File: src/rtl/regfile_pkg.sv
// Shared register-file constants and helpers, used by the writeback arbiter and regfile users.
package regfile_pkg;

  localparam int REG_ADDR_W = 5;
  localparam int NUM_REGS   = 32;
  localparam logic [REG_ADDR_W-1:0] REG_ZERO = 5'd0;

  typedef logic [REG_ADDR_W-1:0] reg_addr_t;

  // Register 0 is hard-wired: writes and reservations to it are discarded.
  function automatic logic is_zero_reg(input reg_addr_t addr);
    return (addr == REG_ZERO);
  endfunction

endpackage

File: src/rtl/regfile_wb_arbiter_if.sv
// Writeback bus: NREQ requester handshakes on one side, the regfile write port on the other.
interface regfile_wb_arbiter_if #(
  parameter int width = 32,
  parameter int NREQ  = 3
);
  import regfile_pkg::*;

  logic [NREQ-1:0]                 req_valid;
  logic [NREQ-1:0]                 req_ready;
  logic [NREQ-1:0][REG_ADDR_W-1:0] req_addr;
  logic [NREQ-1:0][width-1:0]      req_data;
  logic [REG_ADDR_W-1:0]           W_addr;
  logic [width-1:0]                W_data;
  logic                            wr_enable;

  // Arbiter side: consumes requests, drives the regfile write port.
  modport slave (
    input  req_valid, req_addr, req_data,
    output req_ready, W_addr, W_data, wr_enable
  );

  // Requester / regfile side.
  modport master (
    output req_valid, req_addr, req_data,
    input  req_ready, W_addr, W_data, wr_enable
  );

endinterface

File: src/rtl/regfile_wb_arbiter_rr.sv
// Combinational round-robin pick: first requester at or after ptr_i, wrapping modulo NREQ.
module rr_arbiter #(
  parameter int NREQ  = 3,
  parameter int PTR_W = $clog2(NREQ)
) (
  input  logic [NREQ-1:0]  req_i,
  input  logic [PTR_W-1:0] ptr_i,
  output logic [NREQ-1:0]  grant_o,
  output logic [PTR_W-1:0] grant_idx_o,
  output logic             any_o
);

  logic [PTR_W:0]   sum;
  logic [PTR_W-1:0] idx;

  // Scan requesters in priority order starting at the pointer; first hit wins.
  always_comb begin
    grant_o     = '0;
    grant_idx_o = '0;
    any_o       = 1'b0;
    sum         = '0;
    idx         = '0;
    for (int k = 0; k < NREQ; k++) begin
      sum = {1'b0, ptr_i} + (PTR_W+1)'(k);
      if (sum >= (PTR_W+1)'(NREQ)) begin
        sum = sum - (PTR_W+1)'(NREQ);
      end else begin
        sum = sum;
      end
      idx = sum[PTR_W-1:0];
      if (!any_o && req_i[idx]) begin
        any_o        = 1'b1;
        grant_o[idx] = 1'b1;
        grant_idx_o  = idx;
      end else begin
        any_o = any_o;
      end
    end
  end

endmodule

File: src/rtl/regfile_wb_arbiter.sv
// Writeback arbiter: round-robin sharing of the single regfile write port, plus a pending-write
// scoreboard that decode uses to detect RAW hazards.
module regfile_wb_arbiter
  import regfile_pkg::*;
#(
  parameter int width = 32,
  parameter int NREQ  = 3
) (
  input  logic                   clk,
  input  logic                   reset,
  regfile_wb_arbiter_if.slave    wb,
  input  logic                   rsv_valid,
  input  logic [REG_ADDR_W-1:0]  rsv_addr,
  input  logic                   flush,
  input  logic [REG_ADDR_W-1:0]  A_addr,
  input  logic [REG_ADDR_W-1:0]  B_addr,
  output logic                   A_pending,
  output logic                   B_pending,
  output logic [NUM_REGS-1:0]    pending
);

  localparam int PTR_W = $clog2(NREQ);

  logic [NREQ-1:0]       grant;
  logic [PTR_W-1:0]      grant_idx;
  logic                  any_req;
  logic                  xfer;
  reg_addr_t             xfer_addr;

  logic [PTR_W-1:0]      rr_ptr_q, rr_ptr_d;
  reg_addr_t             w_addr_q, w_addr_d;
  logic [width-1:0]      w_data_q, w_data_d;
  logic                  wr_en_q, wr_en_d;
  logic [NUM_REGS-1:0]   pending_q, pending_d;

  rr_arbiter #(
    .NREQ  (NREQ),
    .PTR_W (PTR_W)
  ) u_rr (
    .req_i       (wb.req_valid),
    .ptr_i       (rr_ptr_q),
    .grant_o     (grant),
    .grant_idx_o (grant_idx),
    .any_o       (any_req)
  );

  // Ready is suppressed while reset is held so nothing is accepted during reset.
  assign wb.req_ready = reset ? grant : '0;
  assign xfer         = any_req & reset;
  assign xfer_addr    = wb.req_addr[grant_idx];

  assign wb.W_addr    = w_addr_q;
  assign wb.W_data    = w_data_q;
  assign wb.wr_enable = wr_en_q;
  assign pending      = pending_q;
  assign A_pending    = pending_q[A_addr];
  assign B_pending    = pending_q[B_addr];

  // Next pointer and write-port values; register-0 writes are accepted but never reach regfile.
  always_comb begin
    rr_ptr_d = rr_ptr_q;
    w_addr_d = w_addr_q;
    w_data_d = w_data_q;
    wr_en_d  = 1'b0;
    if (xfer) begin
      if (grant_idx == PTR_W'(NREQ-1)) begin
        rr_ptr_d = '0;
      end else begin
        rr_ptr_d = grant_idx + PTR_W'(1);
      end
      if (!is_zero_reg(xfer_addr)) begin
        w_addr_d = xfer_addr;
        w_data_d = wb.req_data[grant_idx];
        wr_en_d  = 1'b1;
      end else begin
        wr_en_d  = 1'b0;
      end
    end else begin
      rr_ptr_d = rr_ptr_q;
    end
  end

  // Scoreboard update: completed write clears, reservation sets (set wins), flush clears all.
  always_comb begin
    pending_d = pending_q;
    if (wr_en_q) begin
      pending_d[w_addr_q] = 1'b0;
    end else begin
      pending_d = pending_d;
    end
    if (rsv_valid && !is_zero_reg(rsv_addr)) begin
      pending_d[rsv_addr] = 1'b1;
    end else begin
      pending_d = pending_d;
    end
    if (flush) begin
      pending_d = '0;
    end else begin
      pending_d = pending_d;
    end
    pending_d[0] = 1'b0;
  end

  // State registers; async reset also drops any write registered for the next cycle.
  always_ff @(posedge clk or negedge reset) begin
    if (!reset) begin
      rr_ptr_q  <= '0;
      w_addr_q  <= REG_ZERO;
      w_data_q  <= '0;
      wr_en_q   <= 1'b0;
      pending_q <= '0;
    end else begin
      rr_ptr_q  <= rr_ptr_d;
      w_addr_q  <= w_addr_d;
      w_data_q  <= w_data_d;
      wr_en_q   <= wr_en_d;
      pending_q <= pending_d;
    end
  end

endmodule

File: src/flat_wrapper.sv
// flat-port wrapper written by rule: the top's interface ports become plain ports
module regfile_wb_arbiter_flat import regfile_pkg::*;
#(
  parameter int width = 32,
  parameter int NREQ  = 3
)
  (clk, reset, rsv_valid, rsv_addr, flush, A_addr, B_addr, A_pending, B_pending, pending, wb_req_valid, wb_req_addr, wb_req_data, wb_req_ready, wb_W_addr, wb_W_data, wb_wr_enable);
  regfile_wb_arbiter_if #(.width(width), .NREQ(NREQ)) wb_i ();
  input  logic clk;
  input  logic reset;
  input  logic rsv_valid;
  input  logic [REG_ADDR_W-1:0] rsv_addr;
  input  logic flush;
  input  logic [REG_ADDR_W-1:0] A_addr;
  input  logic [REG_ADDR_W-1:0] B_addr;
  output logic A_pending;
  output logic B_pending;
  output logic [NUM_REGS-1:0] pending;
  input wire logic [$bits(wb_i.req_valid)-1:0] wb_req_valid;
  input wire logic [$bits(wb_i.req_addr)-1:0] wb_req_addr;
  input wire logic [$bits(wb_i.req_data)-1:0] wb_req_data;
  output wire logic [$bits(wb_i.req_ready)-1:0] wb_req_ready;
  output wire logic [$bits(wb_i.W_addr)-1:0] wb_W_addr;
  output wire logic [$bits(wb_i.W_data)-1:0] wb_W_data;
  output wire logic [$bits(wb_i.wr_enable)-1:0] wb_wr_enable;
  assign wb_i.req_valid = wb_req_valid;
  assign wb_i.req_addr = wb_req_addr;
  assign wb_i.req_data = wb_req_data;
  assign wb_req_ready = wb_i.req_ready;
  assign wb_W_addr = wb_i.W_addr;
  assign wb_W_data = wb_i.W_data;
  assign wb_wr_enable = wb_i.wr_enable;
  regfile_wb_arbiter #(.width(width), .NREQ(NREQ)) u_core (.clk(clk), .reset(reset), .wb(wb_i), .rsv_valid(rsv_valid), .rsv_addr(rsv_addr), .flush(flush), .A_addr(A_addr), .B_addr(B_addr), .A_pending(A_pending), .B_pending(B_pending), .pending(pending));
endmodule
File: config.mk
export PLATFORM = ihp-sg13g2
export DESIGN_NAME = regfile_wb_arbiter_flat
export DESIGN_NICKNAME = d
export VERILOG_FILES = /design/src/rtl/regfile_pkg.sv /design/src/rtl/regfile_wb_arbiter_if.sv /design/src/rtl/regfile_wb_arbiter_rr.sv /design/src/rtl/regfile_wb_arbiter.sv /design/src/flat_wrapper.sv
export SDC_FILE = /design/constraint.sdc
export NUM_CORES = 1
export LEC_CHECK = 0
export ABC_AREA = 1
export BUFFER_PORTS_ARGS = -buffer_cell sg13g2_buf_2
export CAP_MARGIN = 40
export CORE_MARGIN = 30
export CORE_UTILIZATION = 40
export CTS_BUF_LIST = sg13g2_buf_16
export DETAILED_ROUTE_END_ITERATION = 6
export GPL_TIMING_DRIVEN = 0
export PLACE_DENSITY = 0.67
export REMOVE_ABC_BUFFERS = 1
export SETUP_SLACK_MARGIN = 0.5
export SYNTH_ARGS = -nofsm -noshare
export SYNTH_HDL_FRONTEND = slang
export SYNTH_SLANG_ARGS = --single-unit
File: constraint.sdc
create_clock -name clk -period 2.69 [get_ports clk]
set_input_delay 0.269 -clock clk [delete_from_list [all_inputs] [get_ports clk]]
set_output_delay 0.269 -clock clk [all_outputs]
set_load 0.02 [all_outputs]
* Yosys cells after proc, flatten, opt, wreduce, memory -nomap -nowiden
Index checks and enable logic that the tools add are counted.
Word-level totals: bits of input ports 133, output and inout port bits 75, register bits 71
Operators by class: eq/ne operators 1, muxes and demuxes 43, bitwise gates (word level) 7, $lt $le $gt $ge 16, reductions and logical operators 14, add/subtract/negate cells 6
Operator list (number):
- $mux W32 | 4
- $bmux W32 S2 | 1
- $and A32 B32 Y32 | 1
- $not A32 Y32 | 1
- $or A32 B32 Y32 | 1
- $lt A5 B6 Y1 const B | 4
- $mux W1 | 15
- $mux W2 | 7
- $lt A2 B3 Y1 const B | 4
- $mux W3 | 4
- $bmux W1 S5 | 2
- $bmux W5 S2 | 1
- $demux W1 S5 | 2
- $ge A5 B1 Y1 const B | 2
- $logic_not A5 Y1 | 2
- $logic_and A1 B1 Y1 | 8
- $bmux W1 S2 | 3
- $demux W1 S2 | 3
- $ge A2 B1 Y1 const B | 3
- $ge A3 B2 Y1 const B | 2
- $or A3 B3 Y3 | 2
- $sub A2 B2 Y2 const B | 3
- $mux W5 | 1
- $add A2 B1 Y3 const B | 1
- 8 further kinds | 10

* Logic depth before layout (Yosys ltp)
depth after elaboration 16, depth in mapped cells 20, depth with buffers taken out 17

* Hierarchy
A second synthesis with hierarchy kept.
Second synthesis, totals: cell total of the unflattened synthesis 737, area total of the unflattened synthesis 8990.2 sq um
By module, submodules not included:
- regfile_wb_arbiter | times used 1, area an instance 8611.0 sq um, cells each 691
- rr_arbiter | times used 1, area an instance 379.2 sq um, cells each 46

* Least setup slack after synthesis
No wires, ideal clock.
path kind register to register, start register u_core.rr_ptr_q[0], end register u_core.w_addr_q[1] (netlist: u_core.wb.W_addr[1]), path slack 1.064 ns, arrival time 1.508 ns, period minus slack after synthesis 1.626 ns, setup time 0.118 ns, stages on the path, launching flop included 19, path through dfrbpq_1 -> xnor2_1 -> nand2_2 -> nand3_1 -> nor3_1 -> a21oi_1 -> buf_4 -> nor2_1 -> nor2_1 -> nand2_1 -> nand2_1 -> nor2b_1 -> nand2_1 -> buf_8 -> nand2_2 -> buf_8 -> buf_16 -> nand2_2 -> nand2_1
On the way: longest elaborated chain between the ends 16, elaborated cells between the ends (all ways) 33
Ends and longest elaborated chain:
- start: declaration | RTL line regfile_wb_arbiter.sv:30 | logic [PTR_W-1:0] rr_ptr_q, rr_ptr_d;
- start signal: assignment | RTL line regfile_wb_arbiter.sv:113 | rr_ptr_q <= rr_ptr_d;
- branches (longest 16 deep; another with $add A2 B1 Y3)
- end signal: assignment | RTL line regfile_wb_arbiter.sv:114 | w_addr_q <= w_addr_d;
- end: declaration | RTL line regfile_wb_arbiter.sv:31 | reg_addr_t w_addr_q, w_addr_d;
Parallel ways; which one is timed is not known. The select of a mux whose other input is x is not followed. A chain may end at the register's enable or synchronous reset.

* Worst setup path in the final report
start register u_core.rr_ptr_q[1], end register u_core.w_data_q[23] (netlist: u_core.wb.W_data[23])
On the way: longest elaborated chain between the ends 16, elaborated cells between the ends (all ways) 35
Ends and longest elaborated chain:
- branches (longest 16 deep; another with $add A2 B1 Y3)
- end signal: assignment | RTL line regfile_wb_arbiter.sv:115 | w_data_q <= w_data_d;
- end: declaration | RTL line regfile_wb_arbiter.sv:32 | logic [width-1:0] w_data_q, w_data_d;
Parallel ways; which one is timed is not known. The select of a mux whose other input is x is not followed.

==> flow_metrics.py <==
metrics = {
    "final_layout": {
        "nNetsFinal": 1080,
        "multi_input_area_um2": 4440,
        "fin_area_um2": 11600,
        "final_cells": 954,
        "register_area_um2": 3480,
        "diodes": 0,
        "area_growth_pct": 34.3,
        "fillCellCount": 1257,
        "drive_gt1_share_pct": 29.1,
    },
    "placed_design": {
        "dpl_cell_area_um2": 10600,
        "pre_cts_ws_ns": -0.0253,
        "io_buffers": 206,
        "hpwl_mm": 23.1,
        "placed_cells": 920,
        "gp_congestion": 0.623,
    },
    "hold_path": {
        "min-delay-start": "u_core.wb.W_data[19]",
        "min_path_type": "register to register",
        "hold_depth": 2,
        "min_to": "u_core.wb.W_data[19]",
    },
    "route": {
        "drc": 0,
        "viasPerCell": 5.65,
        "postRouteAntennaNets": 0,
        "dr.pass1.iters": 4,
        "drtIter0Drc": 289,
        "wire_per_inst_um": 28.4,
        "vias": 5388,
        "routed_wl_mm": 27.1,
    },
    "outcome": {
        "status": "finished, violations left",
        "violations": "fanout limit",
    },
    "critical_path": {
        "rrSetupSlack_ns": 0.62,
        "path_class": "register to register",
        "crit_top_cell": "nand2_2",
        "path_buf_inv": 5,
        "critPathMaxFanout": 8,
        "max_stage_delay_ns": 0.22,
        "r2r_cells": 19,
        "cp_top_family": "simple AND/OR/NAND/NOR gates",
        "cp-end-kind": "register",
        "cp_cell_sequence": "xnor2_1, nand2_2, nand3_1, nor2_2, nand3_1, nand2_2, nor2_2, inv_4, buf_4, nor2_1, nor2_2, nor2_1, nand2_2, buf_4, nand2_2, buf_8, buf_4, nand2_1, nand2_1",
        "crit_arrival_ns": 2.16,
        "r2r_start": "u_core.rr_ptr_q[1]",
        "crit_required_ns": 2.78,
        "slowest_stage": "nand3_1",
        "reg2reg_to": "u_core.wb.W_data[23]",
        "start_kind": "register",
    },
    "sta": {
        "worstMarginPinSlew_ns": 0.574,
        "fmax_mhz": 483,
        "period_share_pct": 77.0,
        "setup_viol_count_final": 0,
        "slew_headroom_pct": 77.1,
        "fin_setup_tns_ns": 0,
        "clock_skew_ns": 0.00439,
        "fanout_violations": 1,
        "hold_slack_ns": 0.281,
        "post-route-min-period_ns": 2.07,
        "hold_viol_final": 0,
        "rsz0062_at_grt": "false",
        "setup_slack_ns": 0.619,
        "final-max-slew-violation-count": 0,
    },
    "clock_network": {
        "path_clk_slew_ns": 0.02,
        "cts-root-buf": "buf_16",
        "cts_max_level": 4,
        "worst_skew_pair.late_latency_ns": 0.21,
        "clockBufferDepth": 2,
        "cts_tree": "done",
        "numClockSinks": 71,
        "cts_buffers": 17,
    },
    "floorplan": {
        "core-area_um2": 21000,
        "dieArea_um2": 42800,
        "taps": 0,
        "die-height_um": 207,
        "io_pins": 208,
        "initial_core_util_pct": 41.0,
        "fp.dieW_um": 207,
        "placementRows": 38,
    },
    "yosys": {
        "synthesis.instances": 687,
        "seq_area_frac_synth_pct": 40.3,
        "synth_cell_type_count": 27,
        "yosys-top-cells-area": "dfrbpq_1, nor2_1, nand2_1",
        "yosys.area.top_type": "dfrbpq_1",
        "synth_seq_cells": 71,
        "netlist_top_cells_count": "nor2_1, nand2_1, dfrbpq_1, a21oi_1, nand3_1",
        "synth-main-ff-cell": "dfrbpq_1",
        "synth_top_area_share_pct": 40.3,
        "synth.most_common_cell": "nor2_1",
        "syn_area_per_cell_um2": 12.6,
        "ys.warnings.count": 1,
        "syn_area_um2": 8630,
    },
    "job": {
        "maxCapViolCount": 0,
    },
    "grt": {
        "grt_pass1_vias": 5532,
        "antenna_found_initial": 0,
        "grt_overflow_total": 0,
        "grt.total_usage_pct": 8.32,
        "grt_pass1_wl_mm": 39.5,
        "grt_max_degree": 17,
    },
    "pwr": {
        "p_leak_uw": 0.656,
        "p_per_area_nw_per_um2": 487,
        "ir_worst_vdd_uv": 7320,
    },
}
## kinds of logic (layout without fill, tap and decap cells)
logic type	Yosys count	after routing	share of synthesized area, %
xor gates and xnor gates	1	1	0.168
AOI/OAI and AO/OA	133	133	14.2
other	1	1	0.0841
DFF	71	71	40.3
buffers and inverters	94	361	8.41
and+or+nand+nor	387	387	36.8
## registers in the layout (all words and copies together), names as in the netlist
name and cells:
u_core.wb.W_data 32, u_core.pending 31, u_core.wb.W_addr 5, u_core.rr_ptr_q 2, u_core.wb.wr_enable 1
## timing repair
action,4_1_cts,5_1_grt
resized for setup,15,17
setup endpoints to repair,38,37
hold buffers,0,0
setup buffers,2,6
pin swaps,2,7
## layout by cell type, fill, tap and decap left out, types with 2 or more instances in the layout
master and n:
buf_16 17, nor3_2 4, buf_2 210, nand2_1 109, inv_2 2, nand2b_1 5, o21ai_1 61, a22oi_1 8
dfrbpq_1 70, buf_1 59, nor2_1 119, and2_1 2, inv_1 62, nor2b_1 2, buf_8 5, a21oi_1 62
nand3b_1 2, nand3_1 63, nor3_1 48, nor2_2 7, nand2_2 24, buf_4 5
## routing by layer
metal,track usage [%],routed length (um)
Metal5,0,0
Metal4,0.0517,595
Metal3,15.5,14100
Metal2,18.0,12400
## tightest hold or removal path: cells and delay by family, from the launching register on
| family | cells | cell delay, ns |
|---|---|---|
| flip-flops | 1 | 0.17 |
| AND/OR/NAND/NOR | 2 | 0.08 |
## worst max path at each step
| stage | to | slack, ns | cells after the start | startpoint |
|---|---|---|---|---|
| floorplan | u_core.wb.W_data[10] | -0.23 | 13 | u_core.rr_ptr_q[0] |
| global placement | u_core.wb.W_data[8] | -1.51 | 14 | u_core.rr_ptr_q[0] |
| detailed placement | u_core.wb.W_data[26] | -0.03 | 18 | u_core.rr_ptr_q[0] |
| CTS | u_core.wb.W_data[26] | 0.53 | 20 | u_core.rr_ptr_q[0] |
| global route | u_core.wb.W_data[23] | 0.45 | 19 | u_core.rr_ptr_q[1] |
| finish | u_core.wb.W_data[23] | 0.62 | 19 | u_core.rr_ptr_q[1] |
## final cells by class
type,instances,share of cell area [%]
Tie cell,1,0.0626
Inverter,56,2.71
Clock buffer,17,6.66
Clock inverter,9,0.423
Sequential cell,71,30.0
Timing Repair Buffer,279,21.8
Multi-Input combinational cell,521,38.3
## power breakdown
part	switching [uW]	internal, uW
combinational	1450	884
sequential	139	1880
clock	370	920
total	1960	3680
## metrics by stage
stage | utilization, % | total power [uW]
2_1_floorplan | - | 3330
3_3_place_gp | 47.9 | 4110
3_5_place_dp | 50.2 | 4220
5_1_grt | 55.1 | 6000
6_report | 55.1 | 5640
4_1_cts | 54.4 | 5560
Power figures use the tool's default switching activity.
